<file path="config.mk">
export PLATFORM = asap7
export DESIGN_NAME = jk_bank_arbiter
export DESIGN_NICKNAME = d
export VERILOG_FILES = /design/src/rtl/jk_bank_arbiter.sv
export SDC_FILE = /design/constraint.sdc
export NUM_CORES = 1
export LEC_CHECK = 0
export ABC_AREA = 1
export BUFFER_PORTS_ARGS = -buffer_cell BUFx4_ASAP7_75t_R
export CORE_MARGIN = 1
export CORE_UTILIZATION = 45
export CORNER = BC
export CTS_CLUSTER_SIZE = 20
export DETAILED_ROUTE_END_ITERATION = 8
export HOLD_SLACK_MARGIN = 6.0
export PLACE_DENSITY = 0.7
export SYNTH_ARGS = -nofsm -noshare
export SYNTH_HDL_FRONTEND = slang
export SYNTH_SLANG_ARGS = --single-unit
</file>
<file path="constraint.sdc">
# times in ps, capacitances in fF
create_clock -name clk -period 185 [get_ports clk]
set_input_delay 27.75 -clock clk [delete_from_list [all_inputs] [get_ports clk]]
set_output_delay 27.75 -clock clk [all_outputs]
set_load 1 [all_outputs]
</file>
<file path="src/rtl/jk_bank_arbiter.sv">
// Two-requester round-robin arbiter driving a shared bank of JK flip-flops.
// One command at a time: IDLE accepts, APPLY updates q, DONE pulses done and counts.

module jk_cell (
    input  logic clk,
    input  logic reset,
    input  logic en,
    input  logic j,
    input  logic k,
    output logic q
);
    always_ff @(posedge clk) begin
        if (!reset) begin
            q <= 1'b0;
        end else if (en) begin
            case ({j, k})
                2'b01:   q <= 1'b0;
                2'b10:   q <= 1'b1;
                2'b11:   q <= ~q;
                default: q <= q;
            endcase
        end
    end
endmodule

module jk_bank_arbiter #(
    parameter int WIDTH = 8
) (
    input  logic             clk,
    input  logic             reset,
    input  logic             req0_valid,
    input  logic [1:0]       req0_op,
    input  logic [WIDTH-1:0] req0_mask,
    output logic             req0_ready,
    input  logic             req1_valid,
    input  logic [1:0]       req1_op,
    input  logic [WIDTH-1:0] req1_mask,
    output logic             req1_ready,
    output logic [WIDTH-1:0] q,
    output logic             busy,
    output logic             grant_id,
    output logic             done,
    output logic [15:0]      cmd_count
);
    localparam logic [1:0] S_IDLE  = 2'd0;
    localparam logic [1:0] S_APPLY = 2'd1;
    localparam logic [1:0] S_DONE  = 2'd2;

    logic [1:0]       state;
    logic             last_grant;
    logic [1:0]       op_q;
    logic [WIDTH-1:0] mask_q;
    logic             win_id;
    logic             accept;

    // On a tie the requester that did not win last time goes next.
    assign win_id     = (req0_valid && req1_valid) ? ~last_grant : req1_valid;
    assign req0_ready = (state == S_IDLE) && req0_valid && !win_id;
    assign req1_ready = (state == S_IDLE) && req1_valid && win_id;
    assign accept     = req0_ready || req1_ready;
    assign busy       = (state != S_IDLE);
    assign done       = (state == S_DONE);

    always_ff @(posedge clk) begin
        if (!reset) begin
            state      <= S_IDLE;
            cmd_count  <= 16'd0;
            grant_id   <= 1'b0;
            last_grant <= 1'b1;
            op_q       <= 2'b00;
            mask_q     <= '0;
        end else begin
            case (state)
                S_IDLE: begin
                    if (accept) begin
                        state      <= S_APPLY;
                        grant_id   <= win_id;
                        last_grant <= win_id;
                        op_q       <= win_id ? req1_op : req0_op;
                        mask_q     <= win_id ? req1_mask : req0_mask;
                    end
                end
                S_APPLY: state <= S_DONE;
                S_DONE: begin
                    state     <= S_IDLE;
                    cmd_count <= cmd_count + 16'd1;
                end
                default: state <= S_IDLE;
            endcase
        end
    end

    // Each bank bit is its own JK cell, enabled only in APPLY where its mask bit is set.
    for (genvar gi = 0; gi < WIDTH; gi++) begin : g_bit
        jk_cell u_cell (
            .clk  (clk),
            .reset(reset),
            .en   ((state == S_APPLY) && mask_q[gi]),
            .j    (op_q[1]),
            .k    (op_q[0]),
            .q    (q[gi])
        );
    end
endmodule

</file>
<file path="asap7_excerpts/config.mk">
# Excerpt of asap7/config.mk
# A value set with ?= is a default, which the design's own settings replace.
export DONT_USE_CELLS          = *x1p*_ASAP7* *xp*_ASAP7*
export DONT_USE_CELLS          += SDF* ICG*
export PLACE_DENSITY ?= 0.60
export MIN_ROUTING_LAYER       ?= M2
export MIN_CLK_ROUTING_LAYER   ?= M4
export MAX_ROUTING_LAYER       ?= M7
</file>
<file path="asap7_excerpts/tech.lef">
# Excerpt of asap7/lef/asap7_tech_1x_201209.lef
LAYER M2
  TYPE ROUTING ;
  DIRECTION HORIZONTAL ;
  WIDTH 0.018 ;
  PITCH 0.045 0.036 ;
END M2
LAYER M3
  TYPE ROUTING ;
  DIRECTION VERTICAL ;
  PITCH 0.036 ;
  WIDTH 0.018 ;
END M3
LAYER M4
  TYPE ROUTING ;
  DIRECTION HORIZONTAL ;
  PITCH 0.048 ;
  WIDTH 0.024 ;
END M4
LAYER M5
  TYPE ROUTING ;
  DIRECTION VERTICAL ;
  PITCH 0.048 ;
  WIDTH 0.024 ;
END M5
LAYER M6
  TYPE ROUTING ;
  DIRECTION HORIZONTAL ;
  PITCH 0.064 ;
  WIDTH 0.032 ;
END M6
LAYER M7
  TYPE ROUTING ;
  DIRECTION VERTICAL ;
  PITCH 0.064 ;
  WIDTH 0.032 ;
  TYPE ROUTING ;
  DIRECTION VERTICAL ;
END M7
# Excerpt of asap7/lef/asap7sc7p5t_28_R_1x_220121a.lef
SITE asap7sc7p5t
  CLASS CORE ;
  SIZE 0.054 BY 0.270 ;
END asap7sc7p5t
</file>
<file path="asap7_excerpts/setRC.tcl">
# Excerpt of asap7/setRC.tcl
# Resistance in kohm and capacitance in fF, per um of wire. Final timing uses extracted values instead.
set_layer_rc -layer M2 -resistance 4.62311E-02 -capacitance 1.84542E-01
set_layer_rc -layer M3 -resistance 3.63251E-02 -capacitance 1.53955E-01
set_layer_rc -layer M4 -resistance 2.03083E-02 -capacitance 1.89434E-01
set_layer_rc -layer M5 -resistance 1.93005E-02 -capacitance 1.71593E-01
set_layer_rc -layer M6 -resistance 1.18619E-02 -capacitance 1.76146E-01
set_layer_rc -layer M7 -resistance 1.25311E-02 -capacitance 1.47030E-01
set_wire_rc -signal -resistance 3.23151E-02 -capacitance 1.73323E-01
set_wire_rc -clock -resistance 5.13971E-02 -capacitance 1.44549E-01
</file>
<file path="asap7_excerpts/cells.lib">
/* Excerpt of the cell library that the flow read, with its values unchanged. It holds, for a
   selection of cell families, the type with the most total area after synthesis (run 1). It also
   covers part of the worst setup path after layout (run 1). Delay tables are given for some arcs of
   that path. All files have the units and conditions of the first. Everything else is left out. */
/* asap7/lib/NLDM/asap7sc7p5t_AO_RVT_FF_nldm_211120.lib.gz */
library (asap7sc7p5t_AO_RVT_FF_nldm_211120) {
  delay_model : table_lookup;
  capacitive_load_unit (1,ff);
  leakage_power_unit : "1pW";
  time_unit : "1ps";
  voltage_unit : "1V";
  nom_temperature : 0;
  nom_voltage : 0.77;
  operating_conditions (PVT_0P77V_0C) {
    process : 1;
    temperature : 0;
    voltage : 0.77;
  }
  cell (AOI21x1_ASAP7_75t_R) {
    area : 0.11664;
    leakage_power () {
      value : 80.7926;
    }
    pin (Y) {
      direction : output;
      function : "(!A1 * !B) + (!A2 * !B)";
    }
    pin (A1) {
      direction : input;
      capacitance : 1.23979;
    }
    pin (A2) {
      direction : input;
      capacitance : 1.08977;
    }
    pin (B) {
      direction : input;
      capacitance : 1.24162;
    }
  }
}
/* asap7/lib/NLDM/asap7sc7p5t_INVBUF_RVT_FF_nldm_220122.lib.gz */
library (asap7sc7p5t_INVBUF_RVT_FF_nldm_211120) {
  lu_table_template (delay_template_7x7_x1) {
    variable_1 : input_net_transition;
    variable_2 : total_output_net_capacitance;
  }
  cell (BUFx4_ASAP7_75t_R) {
    area : 0.10206;
    pin (Y) {
      direction : output;
      function : "A";
      timing () {
        related_pin : "A";
        timing_sense : positive_unate;
        timing_type : combinational;
        cell_fall (delay_template_7x7_x1) {
          index_1 ("5, 10, 20, 40, 80, 160, 320");
          index_2 ("2.88, 5.76, 11.52, 23.04, 46.08, 92.16, 184.32");
          values ( \
            "18.9473, 21.5124, 25.7711, 33.1743, 46.9534, 73.9535, 127.789", \
            "20.4529, 23.065, 27.3391, 34.754, 48.5328, 75.5265, 129.343", \
            "23.9217, 26.5185, 30.7907, 38.1769, 51.9492, 78.9506, 132.736", \
            "30.1347, 32.7855, 37.0947, 44.4477, 58.1987, 85.1778, 138.958", \
            "38.9961, 41.8456, 46.309, 53.9355, 67.826, 94.7909, 148.461", \
            "51.3636, 54.4924, 59.4302, 67.4496, 81.4959, 108.576, 162.229", \
            "68.7158, 72.2414, 77.7109, 86.2596, 100.606, 127.462, 180.908" \
          );
        }
      }
    }
    pin (A) {
      direction : input;
      capacitance : 0.581966;
    }
  }
  cell (INVx1_ASAP7_75t_R) {
    area : 0.04374;
    leakage_power () {
      value : 32.6162;
    }
    pin (Y) {
      direction : output;
      function : "!A";
    }
    pin (A) {
      direction : input;
      capacitance : 0.683716;
    }
  }
  cell (INVx3_ASAP7_75t_R) {
    area : 0.0729;
    pin (Y) {
      direction : output;
      function : "!A";
      timing () {
        related_pin : "A";
        timing_sense : negative_unate;
        timing_type : combinational;
        cell_rise (delay_template_7x7_x1) {
          index_1 ("5, 10, 20, 40, 80, 160, 320");
          index_2 ("1.44, 2.88, 5.76, 11.52, 23.04, 46.08, 92.16");
          values ( \
            "4.33433, 5.65107, 8.23892, 13.3623, 23.5217, 43.7981, 84.3737", \
            "5.52383, 7.24391, 9.95335, 15.153, 25.1597, 45.4934, 86.1484", \
            "7.22276, 9.47072, 13.0249, 18.538, 28.7518, 48.9035, 89.4119", \
            "9.57215, 12.661, 17.4437, 24.6843, 35.7871, 55.9873, 96.3347", \
            "12.9264, 17.0005, 23.4641, 32.9358, 47.7739, 70.1984, 110.854", \
            "17.9092, 23.2924, 31.8372, 44.9038, 64.3855, 94.2093, 139.247", \
            "25.3584, 32.4478, 43.6872, 61.1956, 87.5443, 127.245, 186.824" \
          );
        }
      }
    }
    pin (A) {
      direction : input;
      capacitance : 1.95945;
    }
  }
}
/* asap7/lib/NLDM/asap7sc7p5t_SIMPLE_RVT_FF_nldm_211120.lib.gz */
library (asap7sc7p5t_SIMPLE_RVT_FF_nldm_250407) {
  lu_table_template (delay_template_7x7) {
    variable_1 : input_net_transition;
    variable_2 : total_output_net_capacitance;
  }
  cell (NOR2x1_ASAP7_75t_R) {
    area : 0.08748;
    cell_leakage_power : 45.8729;
    leakage_power () {
      value : 45.8729;
    }
    pin (Y) {
      direction : output;
      function : "(!A * !B)";
      timing () {
        related_pin : "A";
        timing_sense : negative_unate;
        timing_type : combinational;
        cell_fall (delay_template_7x7) {
          index_1 ("5, 10, 20, 40, 80, 160, 320");
          index_2 ("0.72, 1.44, 2.88, 5.76, 11.52, 23.04, 46.08");
          values ( \
            "6.96654, 8.75091, 12.1944, 18.948, 32.341, 59.0431, 112.399", \
            "8.47459, 10.2766, 13.7406, 20.5226, 33.9263, 60.629, 113.963", \
            "10.7685, 13.0528, 16.8839, 23.7075, 37.1277, 63.8568, 117.242", \
            "13.8616, 16.8677, 21.8466, 29.9675, 43.6113, 70.3589, 123.718", \
            "18.0619, 21.9238, 28.4973, 39.1519, 55.9191, 83.3349, 136.721", \
            "23.8376, 28.8276, 37.3514, 51.4132, 73.4674, 107.691, 162.808", \
            "31.9482, 38.4618, 49.5851, 67.7862, 96.8577, 141.957, 211.3" \
          );
        }
      }
    }
    pin (A) {
      direction : input;
      capacitance : 1.08944;
    }
    pin (B) {
      direction : input;
      capacitance : 1.10419;
    }
  }
}
/* asap7/lib/NLDM/asap7sc7p5t_SEQ_RVT_FF_nldm_220123.lib */
library (asap7sc7p5t_SEQ_RVT_FF_nldm_220123) {
  cell (DFFHQNx1_ASAP7_75t_R) {
    area : 0.2916;
    leakage_power () {
      value : 150.698;
    }
    pin (QN) {
      direction : output;
      function : "IQN";
    }
    pin (CLK) {
      direction : input;
      capacitance : 0.52201;
    }
    pin (D) {
      direction : input;
      capacitance : 0.62135;
    }
    ff (IQN,IQNN) {
      clocked_on : "CLK";
      next_state : "!D";
    }
  }
}
</file>
# The excerpt's cells in the synthesized netlist (run 1)
[synth_cells_by_type]
columns = ["cell", "count", "total_area_um2"]
rows = [
  ["DFFHQNx1", 38, 11.081],
  ["AOI21x1", 23, 2.683],
  ["NOR2x1", 22, 1.925],
  ["INVx1", 38, 1.662],
  ["INVx3", 2, 0.146],
  ["types not in the excerpt (24)", 141, 13.778],
  ["all cells", 264, 31.274],
]

# Slew, load and delay along the final worst setup path (run 1)
# Extracted parasitics: loads include the wires, and delays are computed at the effective capacitance, not at the whole load.
[layout_path_start]
path_kind = "reg-to-output"
launch_clk_at_ps = 38.5
[layout_path_arcs]
columns = ["cell", "pins", "edges", "wire_delay_in_ps", "input_slew_ps", "fanout", "load_cap_fF", "arc_delay_ps", "t_out_ps"]
rows = [
  ["DFFHQNx2", "CLK -> QN", "rise -> fall", 0.0, 26.6, 3, 3.95, 51.9, 90.4],
  ["AND2x4", "B -> Y", "fall -> fall", 0.2, 24.5, 3, 5.31, 20.7, 111.3],
  ["INVx3", "A -> Y", "fall -> rise", 1.0, 11.6, 3, 2.54, 7.1, 119.4],
  ["NOR2x1", "A -> Y", "rise -> fall", 0.2, 8.5, 2, 1.50, 9.9, 129.5],
  ["BUFx4", "A -> Y", "fall -> fall", 0.2, 14.5, 1, 1.12, 20.4, 150.2],
]
[layout_capture]
arrival_ps = 150.3
required_time_ps = 157.2
setup_slack_ps = 7.0

==> results.py, run 1 <==
metrics = {
    "grt": {
        "grt_pass1_vias": 2229,
        "track_usage_pct": 6.72,
        "gr-total-overflow": 0,
        "grt_first_pass_wirelength_um": 960,
        "grt_start_max_net_pins": 22,
    },
    "floorplanning": {
        "dieWidth_um": 10.3,
        "io-pin-count": 53,
        "core_area_um2": 66.9,
        "fp.dieArea_um2": 107,
        "rows": 30,
        "die_y_um": 10.3,
        "start_util_pct": 46.7,
    },
    "hold_path": {
        "hold_path.class": "primary input to flip-flop",
    },
    "timing": {
        "period_needed_ps": 178,
        "timing.slew.headroom_pct": 69.0,
        "fmax_mhz": 5620,
        "hold_viol_final": 0,
        "slew_violations": 0,
        "rsz0062_at_grt": "no",
        "fin_crit_sh_pct": 96.2,
        "tightest_slew_ps": 99.2,
        "fin_setup_tns_ps": 0,
        "fin_skew_ps": 2.93,
        "whs_ps": 14.5,
        "setup_viol": 0,
    },
    "yosys": {
        "synth_top_cell_by_area": "DFFHQNx1",
        "synth.area.top_cells": "DFFHQNx1 (35%), AOI21x1 (8.6%), AO21x1 (6.4%)",
        "synth_area_um2": 31.3,
        "avgSynthCellArea_um2": 0.118,
        "synthCells": 264,
        "yosys.area.top_type_share_pct": 35.4,
        "synth_cell_type_count": 29,
        "yosysWarnings": 1,
        "synth_seq_cells": 38,
        "yosysSeqAreaShare_pct": 35.4,
        "synth_fp_nets": 288,
    },
    "critical_path": {
        "reg2reg_to": "cmd_count[6]$_SDFFE_PN0P_",
        "end_kind": "primary output",
        "path_class": "flip-flop to primary output",
        "crit_arrival_ps": 150,
        "critical_path.startpoint": "state[0]$_SDFFE_PN0P_",
        "cp.required_ps": 157,
        "start_kind": "flip-flop",
        "crit_end": "req1_ready",
        "cp_max_fo": 3,
        "r2r_start": "cmd_count[3]$_SDFFE_PN0P_",
        "reg2reg_slack_ps": 19,
        "r2r_cells": 6,
    },
    "placement": {
        "hpwl_um": 434,
        "place_congestion": 0.517,
        "place.port_buffers": 52,
        "place_area_um2": 37.7,
    },
    "drt": {
        "m3WireLength_um": 256,
        "drtIter0Drc": 37,
        "drc_errors": 0,
        "m4_length_um": 53,
        "drt-total-wl_um": 560,
        "wl_m2_um": 234,
        "postRouteAntennaNets": 0,
        "dr.pass1.iters": 3,
        "viasPerCell": 5.92,
        "avgRoutedWirePerCell_um": 1.45,
        "vias": 2290,
    },
    "clock_tree": {
        "cts_buffer_depth": 2,
        "cts_sinks": 38,
        "clkLatencyLatePin_ps": 40,
        "h-tree-depth": 2,
        "clk_pin_slew_worst_paths_ps": 27,
        "cts_tree": "done",
        "cts-root-buf": "BUFx2",
        "cts_buffers": 5,
    },
    "cells_and_area": {
        "drive_gt1_share_pct": 38.8,
        "num_antenna_cells": 0,
        "n_fill_cell": 361,
        "nets": 350,
        "syn2layout_area_growth_pct": 27.3,
        "final_cell_area_um2": 39.8,
    },
    "power": {
        "leakagePower_nw": 24.6,
        "combPwrFrac_pct": 18.2,
        "sequentialPowerShare_pct": 46.0,
        "intPower_mw": 0.555,
        "clkPwrFrac_pct": 35.9,
        "sw_frac_of_total_pct": 25.5,
        "p_switching_mw": 0.190,
        "peakVddDrop_mv": 5.04,
        "p_per_area_nw_per_um2": 18700,
    },
    "outcome": {
        "status": "completed",
    },
    "flow_run": {
        "drv_cap": 0,
    },
}
[registers in the layout (all words and copies together) (netlist names)]
signal and cells:
cmd_count 16, g_bit.u_cell.q 8, grant_id 1, last_grant 1, mask_q 8, op_q 2
state 2
[layout by cell type (no fill, tap or decap), types with 8 or more instances in the layout]
cell,count
BUFx3,11
INVx1,38
DFFHQNx1,36
BUFx4,52
AOI21x1,23
OAI21x1,8
NOR2x1,22
AO21x1,23
AND2x2,18
OR5x1,8
AND3x1,18
NAND2x1,16
BUFx2,14
[how the worst min path moves through the flow]
stage / start / end / slack [ps] / cells past startpoint
after global placement: cmd_count[5]$_SDFFE_PN0P_ / cmd_count[5]$_SDFFE_PN0P_ / 43 / 1
after detailed placement: cmd_count[5]$_SDFFE_PN0P_ / cmd_count[5]$_SDFFE_PN0P_ / 44 / 1
final: req0_valid / last_grant$_SDFFE_PN1P_ / 14 / 3
after global routing: req0_mask[4] / mask_q[4]$_SDFFE_PN0P_ / 13 / 4
after floorplan: req1_mask[3] / mask_q[3]$_SDFFE_PN0P_ / 32 / 2
after CTS: req0_mask[7] / mask_q[7]$_SDFFE_PN0P_ / 15 / 4
[repair_timing]
action	CTS	global route
hold buffers	9	0
endpoints found under the setup margin	3	1
setup buffers	3	0
gates resized for setup	2	1
hold endpoints to repair	9	0
[critical path, cell delays in order (launching register included)]
cell and delay (ps):
DFFHQNx2 52, AND2x4 21, INVx3 7, NOR2x1 10, BUFx4 20
[stage by stage]
stage          util, %  setup WS [ps]  total power, mW  cells
2_1_floorplan        -           26.4            0.447    264
3_3_place_gp      56.3           19.1            0.481    367
3_5_place_dp      56.3           16.9            0.482    367
4_1_cts           59.4           2.59            0.746    387
5_1_grt           59.5           1.32            0.763    387
6_report          59.5           6.99            0.745    387
[cells by family after synthesis]
kind of cell / Yosys count / share of synthesized area, %
AOI/OAI and AO/OA: 61 / 20.7
buffers and inverters: 64 / 11.6
DFF: 38 / 35.4
and+or+nand+nor: 101 / 32.3
[layer usage]
metal  up-vias  share of wire (%)  GRT usage, %
M7           -                  0             0
M6           0                  0             0
M1         965                  -             -
M3         105                 46          12.6
M4          19                9.5          3.48
M5           0                2.9          2.18
M2        1201                 42          14.7
[cell usage after synthesis (all sizes together)]
| master | count |
|---|---|
| DFFHQN | 38 |
| BUF | 17 |
| NAND3 | 4 |
| NOR3 | 2 |
| OR2 | 1 |
| AO21 | 24 |
| AOI21 | 23 |
| NAND2 | 21 |
| AOI211 | 1 |
| AND2 | 19 |
| INV | 47 |
| AO221 | 1 |
| NOR2 | 27 |
| OA21 | 3 |
| OAI21 | 8 |
| OR5 | 8 |
| AND3 | 19 |
| OA211 | 1 |
[power by group through the flow]
stage / Clock [mW] / Sequential [mW] / Combinational [mW]
after detailed placement: 0 / 0.356 / 0.127
after floorplan: 0 / 0.351 / 0.0963
final: 0.267 / 0.342 / 0.135
after global placement: 0 / 0.355 / 0.126
after global routing: 0.278 / 0.343 / 0.142
after CTS: 0.269 / 0.342 / 0.135
[area by class of cell]
class | count | area (um2) | area share (%)
Clock buffer | 8 | 1.15 | 2.89
Tap cell | 60 | 1.75 | 4.39
Timing Repair Buffer | 72 | 6.93 | 17.4
Inverter | 47 | 2.25 | 5.64
Sequential cell | 38 | 11.1 | 27.9
Multi-Input combinational cell | 162 | 16.6 | 41.8
Note: power is estimated with default switching activity, not from simulation.
==> inputs of run 2 (changes only) <==
--- a/config.mk
+++ b/config.mk
@@ -13,6 +13,7 @@
 export CTS_CLUSTER_SIZE = 20
 export DETAILED_ROUTE_END_ITERATION = 8
 export HOLD_SLACK_MARGIN = 6.0
+export MAX_ROUTING_LAYER = M5
 export PLACE_DENSITY = 0.7
 export SYNTH_ARGS = -nofsm -noshare
 export SYNTH_HDL_FRONTEND = slang
==> run 2 against run 1 <==
Net effect: final area decreased by 0.55%; via count decreased by 2.7%; sequential share of layout area increased by 0.15 points; worst setup slack got worse by 0.26 ps; non-clock buffer count increased by 1; power decreased by 9.5%; clock power decreased by 27%; global-route usage increased by 2.0 points; clock-buffer cell count unchanged; largest power group unchanged.
==> results.py, run 2 (same netlist as run 1, synthesis figures left out) <==
metrics = {
    "outcome": {
        "status": "completed",
    },
    "power": {
        "leakagePower_nw": 24.3,
        "p_per_area_nw_per_um2": 17000,
        "total_power_mw": 0.674,
        "peakVddDrop_mv": 3.64,
    },
    "critical_path": {
        "path_class": "flip-flop to primary output",
        "critPathBufInv": 2,
        "path_delay_family": "flip-flops",
        "crit_slowest_cell": "DFFHQNx2",
        "critPathMaxStageDelay_ps": 50,
        "crit_arrival_ps": 151,
        "start_kind": "flip-flop",
        "end_kind": "primary output",
        "cp_max_fo": 7,
        "crit_chain": "BUFx6f, NOR2x2, BUFx4",
        "cp.required_ps": 157,
    },
    "timing": {
        "fin_skew_ps": 3.27,
        "rsz0062_at_grt": "no",
        "slew_violations": 0,
        "hold_viol_final": 0,
        "fin_ws_ps": 6.74,
        "tightest_slew_ps": 98.1,
        "setup_viol": 0,
        "timing.slew.headroom_pct": 69.3,
        "whs_ps": 15.1,
        "fin_crit_sh_pct": 96.4,
        "fin_setup_tns_ps": 0,
        "period_needed_ps": 178,
        "fmax_mhz": 5610,
    },
    "grt": {
        "grt_pass1_vias": 2266,
        "gr-total-overflow": 0,
        "track_usage_pct": 8.76,
        "grt_first_pass_wirelength_um": 960,
        "grt_start_max_net_pins": 22,
    },
    "drt": {
        "viasPerCell": 5.74,
        "wl_m2_um": 238,
        "drc_errors": 0,
        "avgRoutedWirePerCell_um": 1.42,
        "dr.pass1.iters": 2,
        "drt-total-wl_um": 552,
        "postRouteAntennaNets": 0,
        "m4_length_um": 43,
        "vias": 2229,
        "m3WireLength_um": 253,
        "drtIter0Drc": 36,
    },
    "clock_tree": {
        "h-tree-depth": 2,
        "cts_sinks": 38,
        "clk_pin_slew_worst_paths_ps": 25,
        "cts_buffer_depth": 2,
        "cts_tree": "done",
        "cts_buffers": 5,
        "cts-root-buf": "BUFx2",
        "clkLatencyLatePin_ps": 39,
    },
    "cells_and_area": {
        "num_antenna_cells": 0,
        "nets": 351,
        "final_cell_mix": "BUFx4 (52), INVx1 (38), DFFHQNx1 (36)",
        "syn2layout_area_growth_pct": 26.6,
        "n_fill_cell": 384,
        "ff_latch_area_um2": 11.1,
        "drive_gt1_share_pct": 39.0,
        "largest_register": "cmd_count",
        "top_regs": "cmd_count (16), g_bit.u_cell.q (8), mask_q (8)",
        "multi_input_area_um2": 16.6,
        "final_util_pct": 59.2,
        "layout_commonest_cell": "BUFx4",
        "final_cell_area_um2": 39.6,
        "layoutNonFillerInstCount": 388,
        "largest_register_ffs": 16,
    },
    "placement": {
        "place_congestion": 0.556,
        "dp_cells": 367,
        "dp_slack_ps": 16.7,
        "hpwl_um": 436,
        "place_area_um2": 37.7,
        "place.port_buffers": 52,
    },
    "floorplanning": {
        "fp.dieArea_um2": 107,
        "io-pin-count": 53,
        "core_area_um2": 66.9,
        "die_y_um": 10.3,
        "dieWidth_um": 10.3,
        "rows": 30,
        "start_util_pct": 46.7,
    },
    "flow_run": {
        "drv_cap": 0,
    },
    "hold_path": {
        "hold_path.class": "primary input to flip-flop",
    },
}
==> run 2: cell count changes in the layout (fill, tap and decap cells not counted), sizes merged <==
cell / change
BUF: +1
==> run 2: what timing repair did <==
item                       CTS  global route
gates resized for setup      2             1
hold endpoints to repair     9             0
setup endpoints to repair    3             2
hold buffers                 9             0
setup buffers                3             1
==> run 2: worst reg2reg max path: stages (launching register included) <==
cell,delay (ps)
DFFHQNx2,52
BUFx3,18
BUFx3,13
NAND3x1,20
NOR2x2,15
NAND2x2,15
OAI21x1,11
AOI21x1,11
==> run 2: final timing paths <==
kind,start,endpoint,slack (ps),cells past startpoint
hold reg to reg,cmd_count[5]$_SDFFE_PN0P_,cmd_count[5]$_SDFFE_PN0P_,44,1
setup / recovery,state[1]$_SDFFE_PN0P_,done,7,3
setup reg to reg,state[0]$_SDFFE_PN0P_,cmd_count[11]$_SDFFE_PN0P_,21,7
hold / removal,req0_valid,last_grant$_SDFFE_PN1P_,15,3
==> run 2: layout make-up <==
type | instances | share of cell area (%)
Multi-Input combinational cell | 162 | 42.0
Sequential cell | 38 | 28.1
Timing Repair Buffer | 73 | 17.9
Inverter | 47 | 5.67
Tap cell | 60 | 4.42
Clock buffer | 8 | 1.99
==> run 2: power by group <==
part | internal, mW | switching [mW] | leakage, nW
Clock | 0.0928 | 0.102 | 0.576
Sequential | 0.329 | 0.0135 | 6.27
Combinational | 0.0695 | 0.0673 | 17.5
==> run 2: metal layers <==
layer | share of wire [%] | track usage, % | vias to the layer above
M1 | - | - | 967
M2 | 43 | 14.7 | 1157
M3 | 46 | 12.9 | 85
M4 | 7.8 | 2.69 | 20
M5 | 3.1 | 2.53 | 0
M6 | 0 | - | 0
M7 | 0 | - | -
==> inputs of run 3 (changes only) <==
--- a/config.mk
+++ b/config.mk
@@ -14,7 +14,7 @@
 export DETAILED_ROUTE_END_ITERATION = 8
 export HOLD_SLACK_MARGIN = 6.0
 export MAX_ROUTING_LAYER = M5
-export PLACE_DENSITY = 0.7
+export PLACE_DENSITY_LB_ADDON = 0.12
 export SYNTH_ARGS = -nofsm -noshare
 export SYNTH_HDL_FRONTEND = slang
 export SYNTH_SLANG_ARGS = --single-unit
==> run 3 against run 2 <==
Net effect: power shrank 3.7%; clock power shrank 15%; wire length rose by 2.9%; clock skew is 0.31 ps higher; utilization increased by 0.30 points; first-iteration DRC count down 11%; clock-buffer cell count decreased by 2; global-route usage shrank 0.071 points; via count increased by 2.6%; sequential share of layout area decreased by 0.14 points; worst setup slack worse by 2.1 ps; highest routed layer unchanged.
==> results.py, run 3 (same netlist as run 1, synthesis figures left out) <==
metrics = {
    "timing": {
        "fmax_mhz": 5540,
        "fin_crit_sh_pct": 97.5,
        "fin_skew_ps": 3.58,
        "tightest_slew_ps": 106,
        "setup_viol": 0,
        "hold_viol_final": 0,
        "timing.slew.headroom_pct": 67.0,
        "fin_ws_ps": 4.65,
        "rsz0062_at_grt": "yes",
        "period_needed_ps": 180,
        "slew_violations": 0,
    },
    "grt": {
        "grt_pass1_vias": 2193,
        "gr-total-overflow": 0,
        "grtUsagem3_pct": 11.9,
        "gr-usage-m4_pct": 1.95,
        "track_usage_pct": 8.69,
        "globalRoutem2Util_pct": 16.1,
        "grt_first_pass_wirelength_um": 942,
        "top_usage_layer": "M2",
        "grt_start_max_net_pins": 22,
    },
    "cells_and_area": {
        "drive_gt1_share_pct": 39.9,
        "ff_latch_area_um2": 11.1,
        "top_regs": "cmd_count (16), g_bit.u_cell.q (8), mask_q (8)",
        "largest_register_ffs": 16,
        "syn2layout_area_growth_pct": 27.3,
        "largest_register": "cmd_count",
        "final_cell_mix": "BUFx4 (50), INVx1 (38), DFFHQNx1 (36)",
        "multi_input_area_um2": 16.7,
        "num_antenna_cells": 0,
        "layout_commonest_cell": "BUFx4",
        "nets": 354,
        "n_fill_cell": 386,
    },
    "floorplanning": {
        "start_util_pct": 46.7,
        "fp.dieArea_um2": 107,
        "core_area_um2": 66.9,
        "io-pin-count": 53,
        "dieWidth_um": 10.3,
        "die_y_um": 10.3,
        "rows": 30,
    },
    "critical_path": {
        "crit_arrival_ps": 153,
        "reg2reg_slack_ps": 23,
        "r2r_cells": 5,
        "r2r_start": "state[0]$_SDFFE_PN0P_",
        "critPathBufInv": 1,
        "critical_path.startpoint": "state[0]$_SDFFE_PN0P_",
        "path_class": "flip-flop to primary output",
        "cp_max_fo": 4,
        "crit_chain": "AND2x4, NAND2x2, NOR2x1, BUFx4f",
        "end_kind": "primary output",
        "cp.required_ps": 157,
        "critPathMaxStageDelay_ps": 54,
        "reg2reg_to": "mask_q[0]$_SDFFE_PN0P_",
        "path_delay_family": "flip-flops",
        "start_kind": "flip-flop",
        "crit_slowest_cell": "DFFHQNx2",
    },
    "clock_tree": {
        "cts_tree": "done",
        "clkLatencyLatePin_ps": 40,
        "h-tree-depth": 2,
        "cts_buffers": 5,
        "cts-root-buf": "BUFx2",
        "clk_pin_slew_worst_paths_ps": 28,
        "cts_buffer_depth": 2,
        "cts_sinks": 38,
    },
    "drt": {
        "drt-total-wl_um": 568,
        "postRouteAntennaNets": 0,
        "dr.pass1.iters": 2,
        "drtIter0Drc": 32,
        "avgRoutedWirePerCell_um": 1.45,
        "drc_errors": 0,
        "viasPerCell": 5.85,
        "vias": 2288,
    },
    "hold_path": {
        "worstHoldEndpoint": "last_grant$_SDFFE_PN1P_",
        "holdPathStages": 3,
        "min-delay-start": "req0_valid",
        "hold_path.class": "primary input to flip-flop",
    },
    "placement": {
        "place.port_buffers": 52,
        "hpwl_um": 431,
        "place_congestion": 0.563,
        "dp_slack_ps": 20.0,
    },
    "power": {
        "total_power_mw": 0.649,
        "leakagePower_nw": 24.6,
        "p_per_area_nw_per_um2": 16300,
        "peakVddDrop_mv": 4.42,
    },
    "outcome": {
        "status": "completed",
    },
    "flow_run": {
        "drv_cap": 0,
    },
}
[run 3: cell types whose count changed in the layout (fill, tap and decap cells not counted), sizes merged]
cell / change
BUF: +1
INV: +2
[run 3: how the worst max path moves through the flow]
stage,cells after the start,slack (ps),endpoint
2_1_floorplan,6,26,cmd_count[6]$_SDFFE_PN0P_
3_3_place_gp,5,22,mask_q[0]$_SDFFE_PN0P_
3_5_place_dp,5,20,mask_q[2]$_SDFFE_PN0P_
4_1_cts,4,0.2,req0_ready
5_1_grt,4,-1,req0_ready
6_report,4,5,req0_ready
[run 3: tightest hold or removal path, cell delays in order]
cell and delay, ps:
BUFx4 15, NAND2x2 6, AO221x1 17
[run 3: area by class of cell]
| cell class | count | share of cell area [%] |
|---|---|---|
| flip-flops and latches | 38 | 27.9 |
| repair buffers | 76 | 18.5 |
| inverters | 47 | 5.68 |
| clock buffers | 6 | 1.21 |
| multi-input cells | 162 | 41.9 |
| clock inverters | 2 | 0.366 |
| well taps | 60 | 4.40 |
[run 3: routing by layer]
| layer | up-vias | wire length, um |
|---|---|---|
| M1 | 973 | - |
| M2 | 1177 | 260 |
| M3 | 105 | 250 |
| M4 | 33 | 28 |
| M5 | 0 | 29 |
| M6 | 0 | 0 |
| M7 | - | 0 |
[run 3: power by group]
group | internal [mW] | switching (mW)
Clock | 0.0557 | 0.110
Combinational | 0.0710 | 0.0694
Sequential | 0.329 | 0.0143
Total | 0.456 | 0.193
[run 3: repair_timing]
| item | CTS | global route |
|---|---|---|
| gates cloned | 0 | 0 |
| pin swaps | 0 | 3 |
| hold buffers | 9 | 0 |
| endpoints found under the hold margin | 9 | 0 |
| setup endpoints to repair | 2 | 3 |
| resized for setup | 2 | 5 |
| setup buffers | 2 | 5 |
[run 3: stage by stage]
| step | TNS (ps) | instances | hold slack [ps] | cell area [um2] | utilization [%] |
|---|---|---|---|---|---|
| 2_1_floorplan | 0 | 264 | 31.8 | 31.3 | - |
| 3_3_place_gp | 0 | 367 | 44.2 | 37.7 | 56.3 |
| 3_5_place_dp | 0 | 367 | 44.1 | 37.7 | 56.3 |
| 4_1_cts | 0 | 386 | 14.3 | 39.2 | 58.6 |
| 5_1_grt | -0.991 | 391 | 10.7 | 39.8 | 59.5 |
| 6_report | 0 | 391 | 12.9 | 39.8 | 59.5 |
